`config.mk`:
```
export PLATFORM = asap7
export DESIGN_NAME = gshare_predictor_flat
export DESIGN_NICKNAME = d
export VERILOG_FILES = /design/src/rtl/gshare_predictor_if.sv /design/src/rtl/gshare_predictor.sv /design/src/flat_wrapper.sv
export SDC_FILE = /design/constraint.sdc
export NUM_CORES = 2
export LEC_CHECK = 0
export BUFFER_PORTS_ARGS = -buffer_cell BUFx2_ASAP7_75t_R
export CAP_MARGIN = 20
export CORE_ASPECT_RATIO = 0.9
export CORE_MARGIN = 1
export CORE_UTILIZATION = 35
export CORNER = WC
export CTS_BUF_LIST = BUFx8_ASAP7_75t_R BUFx16f_ASAP7_75t_R
export CTS_CLUSTER_DIAMETER = 40
export DETAILED_ROUTE_END_ITERATION = 16
export SLEW_MARGIN = 20
export SYNTH_ARGS = -nofsm -noshare
export SYNTH_HDL_FRONTEND = slang
export SYNTH_SLANG_ARGS = --single-unit
```
`constraint.sdc`:
```
# times in ps, capacitances in fF
create_clock -name clk -period 780 [get_ports clk]
set_input_delay 39 -clock clk [delete_from_list [all_inputs] [get_ports clk]]
set_output_delay 39 -clock clk [all_outputs]
set_load 1 [all_outputs]
```
`src/rtl/gshare_predictor_if.sv`:
```
// Request / prediction / resolve bus for the gshare branch predictor.
//   req_valid, req_addr  : prediction request from the front end
//   req_ready            : predictor accepts requests (low while initialising)
//   pred_valid/taken/idx : prediction result, one cycle after acceptance
//   res_valid/idx/taken/pred : branch outcome used to train the table
// master = front end (requester/resolver), slave = predictor.
interface gshare_predictor_if #(
    parameter int unsigned ADDR_W = 10
) ();
    logic              req_valid;
    logic [ADDR_W-1:0] req_addr;
    logic              req_ready;
    logic              pred_valid;
    logic              pred_taken;
    logic [ADDR_W-1:0] pred_idx;
    logic              res_valid;
    logic [ADDR_W-1:0] res_idx;
    logic              res_taken;
    logic              res_pred;

    modport master (
        output req_valid, req_addr, res_valid, res_idx, res_taken, res_pred,
        input  req_ready, pred_valid, pred_taken, pred_idx
    );

    modport slave (
        input  req_valid, req_addr, res_valid, res_idx, res_taken, res_pred,
        output req_ready, pred_valid, pred_taken, pred_idx
    );
endinterface

```
`src/rtl/gshare_predictor.sv`:
```
// Gshare / bimodal branch direction predictor.
// A table of 2**ADDR_W saturating counters is swept to INIT_CTR after reset,
// then serves one prediction per cycle and trains on resolved outcomes.
// Ports:
//   clk, rst_b     : clock, asynchronous active-high reset
//   mode           : 0 = bimodal index (addr), 1 = gshare index (addr ^ GHR)
//   bus            : request / prediction / resolve interface (slave side)
//   mispredict_cnt : saturating count of resolves where res_pred != res_taken
//   init_done      : table sweep complete, predictor running
module gshare_predictor #(
    parameter int unsigned ADDR_W   = 10,
    parameter int unsigned HIST_W   = 8,
    parameter int unsigned CTR_W    = 2,
    parameter int unsigned INIT_CTR = 2**(CTR_W-1)
) (
    input  logic                clk,
    input  logic                rst_b,
    input  logic                mode,
    gshare_predictor_if.slave   bus,
    output logic [15:0]         mispredict_cnt,
    output logic                init_done
);

    localparam int unsigned DEPTH = 2**ADDR_W;
    // Keep a 1-bit register when history is disabled; it is masked out of the index.
    localparam int unsigned GHR_W = (HIST_W == 0) ? 1 : HIST_W;
    localparam logic [CTR_W-1:0] CTR_MAX = {CTR_W{1'b1}};
    localparam logic [CTR_W-1:0] CTR_MIN = '0;

    typedef enum logic {
        ST_INIT = 1'b0,
        ST_RUN  = 1'b1
    } state_t;

    state_t              state_q, state_d;
    logic [ADDR_W-1:0]   ptr_q, ptr_d;
    logic                ready_q;
    logic                done_q;
    logic [GHR_W-1:0]    ghr_q;
    logic [15:0]         mis_cnt_q;
    logic                pred_valid_q;
    logic                pred_taken_q;
    logic [ADDR_W-1:0]   pred_idx_q;

    logic [CTR_W-1:0]    ctr_tbl [DEPTH];

    logic                accept_c;
    logic                resolve_c;
    logic [ADDR_W-1:0]   hist_ext_c;
    logic [ADDR_W-1:0]   idx_c;
    logic [CTR_W-1:0]    ctr_cur_c;
    logic [CTR_W-1:0]    ctr_upd_c;
    logic [GHR_W-1:0]    ghr_next_c;

    // Next-state logic: sweep the table once, then run until reset.
    always_comb begin
        state_d = state_q;
        ptr_d   = ptr_q;
        case (state_q)
            ST_INIT: begin
                ptr_d = ptr_q + ADDR_W'(1);
                if (ptr_q == {ADDR_W{1'b1}}) begin
                    state_d = ST_RUN;
                end
            end
            ST_RUN:  state_d = ST_RUN;
            default: state_d = ST_INIT;
        endcase
    end

    // ready_q mirrors the RUN state, so requests/resolves are ignored during the sweep.
    assign accept_c  = bus.req_valid && ready_q;
    assign resolve_c = bus.res_valid && ready_q;

    // Index selection; history is zero-extended into the address width.
    assign hist_ext_c = (HIST_W == 0) ? '0 : ADDR_W'(ghr_q);
    assign idx_c      = mode ? (bus.req_addr ^ hist_ext_c) : bus.req_addr;

    // Saturating counter update for the resolved entry.
    assign ctr_cur_c = ctr_tbl[bus.res_idx];
    always_comb begin
        ctr_upd_c = ctr_cur_c;
        if (bus.res_taken) begin
            if (ctr_cur_c != CTR_MAX) ctr_upd_c = ctr_cur_c + CTR_W'(1);
        end else begin
            if (ctr_cur_c != CTR_MIN) ctr_upd_c = ctr_cur_c - CTR_W'(1);
        end
    end

    // Shift the outcome in at the LSB; truncation drops the oldest bit.
    assign ghr_next_c = GHR_W'({ghr_q, bus.res_taken});

    // Counter table: sweep writes during INIT, training writes in RUN.
    always_ff @(posedge clk) begin
        if (state_q == ST_INIT) begin
            ctr_tbl[ptr_q] <= CTR_W'(INIT_CTR);
        end else if (resolve_c) begin
            ctr_tbl[bus.res_idx] <= ctr_upd_c;
        end
    end

    // Control, history, statistics and prediction registers.
    always_ff @(posedge clk or posedge rst_b) begin
        if (rst_b) begin
            state_q      <= ST_INIT;
            ptr_q        <= '0;
            ready_q      <= 1'b0;
            done_q       <= 1'b0;
            ghr_q        <= '0;
            mis_cnt_q    <= '0;
            pred_valid_q <= 1'b0;
            pred_taken_q <= 1'b0;
            pred_idx_q   <= '0;
        end else begin
            state_q      <= state_d;
            ptr_q        <= ptr_d;
            ready_q      <= (state_d == ST_RUN);
            done_q       <= (state_d == ST_RUN);
            pred_valid_q <= accept_c;
            // Read happens before this edge's training write: same-cycle
            // resolve to the same entry is seen by the next request only.
            if (accept_c) begin
                pred_taken_q <= ctr_tbl[idx_c][CTR_W-1];
                pred_idx_q   <= idx_c;
            end
            if (resolve_c) begin
                ghr_q <= ghr_next_c;
                if ((bus.res_pred != bus.res_taken) && (mis_cnt_q != 16'hFFFF)) begin
                    mis_cnt_q <= mis_cnt_q + 16'd1;
                end
            end
        end
    end

    assign bus.req_ready  = ready_q;
    assign bus.pred_valid = pred_valid_q;
    assign bus.pred_taken = pred_taken_q;
    assign bus.pred_idx   = pred_idx_q;
    assign mispredict_cnt = mis_cnt_q;
    assign init_done      = done_q;

endmodule

```
`src/flat_wrapper.sv`:
```
// flat-port wrapper written by rule: the top's interface ports become plain ports
module gshare_predictor_flat 
#(
    parameter int unsigned ADDR_W   = 10,
    parameter int unsigned HIST_W   = 8,
    parameter int unsigned CTR_W    = 2,
    parameter int unsigned INIT_CTR = 2**(CTR_W-1)
)
  (clk, rst_b, mode, mispredict_cnt, init_done, bus_req_valid, bus_req_addr, bus_res_valid, bus_res_idx, bus_res_taken, bus_res_pred, bus_req_ready, bus_pred_valid, bus_pred_taken, bus_pred_idx);
  gshare_predictor_if #(.ADDR_W(ADDR_W)) bus_i ();
  input  logic clk;
  input  logic rst_b;
  input  logic mode;
  output logic [15:0] mispredict_cnt;
  output logic init_done;
  input wire logic [$bits(bus_i.req_valid)-1:0] bus_req_valid;
  input wire logic [$bits(bus_i.req_addr)-1:0] bus_req_addr;
  input wire logic [$bits(bus_i.res_valid)-1:0] bus_res_valid;
  input wire logic [$bits(bus_i.res_idx)-1:0] bus_res_idx;
  input wire logic [$bits(bus_i.res_taken)-1:0] bus_res_taken;
  input wire logic [$bits(bus_i.res_pred)-1:0] bus_res_pred;
  output wire logic [$bits(bus_i.req_ready)-1:0] bus_req_ready;
  output wire logic [$bits(bus_i.pred_valid)-1:0] bus_pred_valid;
  output wire logic [$bits(bus_i.pred_taken)-1:0] bus_pred_taken;
  output wire logic [$bits(bus_i.pred_idx)-1:0] bus_pred_idx;
  assign bus_i.req_valid = bus_req_valid;
  assign bus_i.req_addr = bus_req_addr;
  assign bus_i.res_valid = bus_res_valid;
  assign bus_i.res_idx = bus_res_idx;
  assign bus_i.res_taken = bus_res_taken;
  assign bus_i.res_pred = bus_res_pred;
  assign bus_req_ready = bus_i.req_ready;
  assign bus_pred_valid = bus_i.pred_valid;
  assign bus_pred_taken = bus_i.pred_taken;
  assign bus_pred_idx = bus_i.pred_idx;
  gshare_predictor #(.ADDR_W(ADDR_W), .HIST_W(HIST_W), .CTR_W(CTR_W), .INIT_CTR(INIT_CTR)) u_core (.clk(clk), .rst_b(rst_b), .mode(mode), .bus(bus_i), .mispredict_cnt(mispredict_cnt), .init_done(init_done));
endmodule
```
==> results.md <==
* Failing checks: setup timing
* Antenna cells at 0
* M3 wire length at about 28 mm
* FF-to-FF End: u_core.ctr_tbl[900][0]
* Antenna-violating nets left at 0
* # IOs at 57
* Final slew viol count at 0
* Relative slew slack at roughly 33%
* Placed cell area at 0.00190 mm2
* DRC at 0
* Final period utilization at 110%
* Main synth FF type: DFFHQNx1
* Drt via density at roughly 8.9
* Post-layout min period at approximately 860 ps
* Unrepaired setup endpoints after global routing: true
* Die area at between 0.005 and 0.006 mm2
* Largest stage delay on the critical path at slightly above 80 ps
* Sequential share of the synthesized area at about a third
* Post-route setup slack at -76.9 ps
* Max-cap violation count at 0
* Wire per inst at around 3.6 um
* Post-synth cell types at 44
* Path depth of the worst reg2reg path at 14
* Mapped Cells at 15.2k
* Area growth, synth to finish at 9.57%
* Clk slew on worst S/H paths at ~26 ps
* CP Launch Type: flop
* Wl on M2 at between 20 and 25 mm
* R2R Setup Slk at -77 ps
* Share of cells above drive strength 1 at about a third
* Global-route wire length before repair at around 84 mm
* H-tree levels at 3
* Synth Register Bits at ~2.1k
* Die Span X at roughly 78 um
* Yosys top cell area share at between 30% and 40%
* Core area at between 0.005 and 0.006 mm2
* VDD IR max at 2.17 mV
* GP Congestion at about 0.6
* Worst setup path class: reg2reg
* Post-Layout Cell Count at 17.0k
* Port bufs at between 50 and 60
* Mean Syn Cell Area at 0.119 um2
* Initial cell density of the core at 35.2%
* Power per cell area at between 2000 and 3000 mW/mm2
* Critical R2R Launch: u_core.ctr_tbl[687][0]
* Cell Chain, Critical Path: AND2x2 > AO21x1 > OA221x2 > AO221x1 > AO33x2 > AO221x1 > AO32x1 > OA21x2 > OA211x2 > OA211x2 > BUFx3 > BUFx16f > BUFx6f > AO21x1
* DR vias at ~150k
* Worst path bufs/invs at 3
* Count of yosys warnings during synthesis at 1
* First-pass iteration count of the detailed router at 6
* Final WL at approximately 60 mm
* Outcome: complete, but fails checks
* Clk buf depth at 4
* FP Rows at roughly 250
* DP Wirelength at around 42 mm
* Element type at the critical path end: flop
* Crit path DAT at about 1000 ps
* CP Max Fanout at 26
* Clock Skew at between 20 and 25 ps
* Cell area after synthesis at around 0.0018 mm2
* Critical Path RT at roughly 940 ps
* Worst-Skew Late Latency at around 180 ps
* Cts bufs inserted at about 120
* Largest net degree at the start of global routing at 65
* Post-synth top cells: AO21x1, NAND2x1, DFFHQNx1
* Clock Sink Count at between 2k and 2.5k
* Clk root buf: BUFx16f
* Vias in the first global route at about 120k
* Fin area at between 0.0015 and 0.002 mm2
* # nets final at around 16k
* Worst Hold Class: in2async
* Dpl cells at between 15k and 20k
* Final hold violations at 0
* TritonCTS clock tree: built
* Setup Viol. Count Final at approximately 2.0k
* M4 wire len at 10.1 mm
* Filler cells at about 25k
* GR Overflow Total at 0
* Pleak at approximately 28000 nW
* GRT Util Overall at about an eighth
* Asr flop ratio synth at around 2.2%
* Dominant cells by area after synthesis: DFFHQNx1, AO21x1, NAND2x1, OA21x2, AND3x1
* DP Worst Slack at -204 ps
* CP max stage cell: DFFHQNx1
* Top layer in use: M7
* Setup TNS at -94166 ps
* FMAX at between 1000 and 1500 MHz
* CP top delay family: compound AO/OA/AOI/OAI gates
* Area leader, netlist: DFFHQNx1
* Top-count cell post-synth: AO21x1
* Iteration-0 DRC Markers at ~3.5k
* Chip height at 70.0 um
* Slew @ Worst Pin at 214 ps
==> through the flow <==
step	util (%)	hold slack (ps)	total power [mW]
finish	38.5	12.8	5.11
global route	38.5	2.28	5.18
CTS	38.4	3.77	5.09
detailed placement	37.2	86.0	3.20
global placement	37.2	83.1	3.20
floorplan	-	53.0	3.00
==> cells in the final DEF, fill, tap and decap left out, types with 291 or more instances in the layout <==
cell type / n
BUFx2: 1263
NAND2x1: 2351
DFFHQNx1: 2048
INVx1: 827
BUFx3: 291
AO21x1: 2421
AND3x1: 1413
BUFx6f: 433
AND2x2: 674
OA211x2: 827
NOR2x1: 810
OA21x2: 1215
==> worst reg2reg max path: stages, from the launching register on <==
cell and delay [ps]:
DFFHQNx1 83, AND2x2 39, AO21x1 36, OA221x2 60
AO221x1 62, AO33x2 82, AO221x1 65, AO32x1 59
OA21x2 43, OA211x2 48, OA211x2 70, BUFx3 43
BUFx16f 34, BUFx6f 61, AO21x1 62
==> area by class of cell <==
type                    instances  area (um2)  share of cell area [%]
well taps                     881        25.7                    1.30
repair buffers               2163         209                    10.6
clock inverters                71        4.88                   0.248
flip-flops and latches       2095         615                    31.2
inverters                     816        36.0                    1.83
tie cells                      47        2.06                   0.104
multi-input cells           10700        1030                    52.4
clock buffers                 154        46.3                    2.35
==> cells by family (layout without fill, tap and decap cells) <==
family	count (synthesis)	after routing	synth area share [%]
buffers and inverters	2335	3204	8.45
AO/OA/AOI/OAI	5143	5143	29.9
XOR/XNOR	27	27	0.241
other	1	47	0.00243
AND/OR/NAND/NOR	5574	5574	27.2
flip-flops	2095	2095	34.2
==> routing by layer <==
| metal | vias to the layer above | GRT usage (%) |
|---|---|---|
| M1 | 53400 | - |
| M2 | 85000 | 31.6 |
| M3 | 12400 | 24.8 |
| M4 | 936 | 4.96 |
| M5 | 37 | 1.72 |
| M6 | 6 | 0.0685 |
| M7 | - | 0.0537 |
==> where the power goes <==
| group | internal, mW | switching, mW |
|---|---|---|
| sequential | 2.48 | 0 |
| combinational | 0.276 | 0.351 |
| clock | 1.01 | 0.962 |
| total | 3.77 | 1.31 |
==> how the worst max path moves through the flow <==
stage                           startpoint                 endpoint  slack, ps  depth (start not counted)
floorplan                   bus_res_idx[0]  u_core.ctr_tbl[1002][0]       0.04                         17
global placement            bus_res_idx[0]    u_core.ctr_tbl[63][0]       -204                         16
detailed placement          bus_res_idx[0]    u_core.ctr_tbl[98][0]       -204                         16
CTS                 u_core.ctr_tbl[727][1]   u_core.ctr_tbl[978][0]        -52                         13
global route        u_core.ctr_tbl[548][1]   u_core.ctr_tbl[431][0]        -81                         14
finish              u_core.ctr_tbl[687][0]   u_core.ctr_tbl[900][0]        -77                         14
==> timing repair <==
action | 4_1_cts | 5_1_grt
setup buffers | 6 | 14
pin swaps | 22 | 56
hold endpoints to repair | 73 | 0
resized for setup | 73 | 66
cloned | 14 | 12
hold buffers | 43 | 0
endpoints found under the setup margin | 2009 | 2036
==> sequential cells by signal, indices dropped and copies added (netlist names) <==
signal,count
u_core.ptr_q,10
u_core.ghr_q,8
u_core.mispredict_cnt,16
u_core.ctr_tbl,2048
u_core.bus.pred_valid,1
u_core.state_q,1
u_core.bus.pred_taken,1
u_core.bus.pred_idx,10
Note: power is estimated with default switching activity, not from simulation.
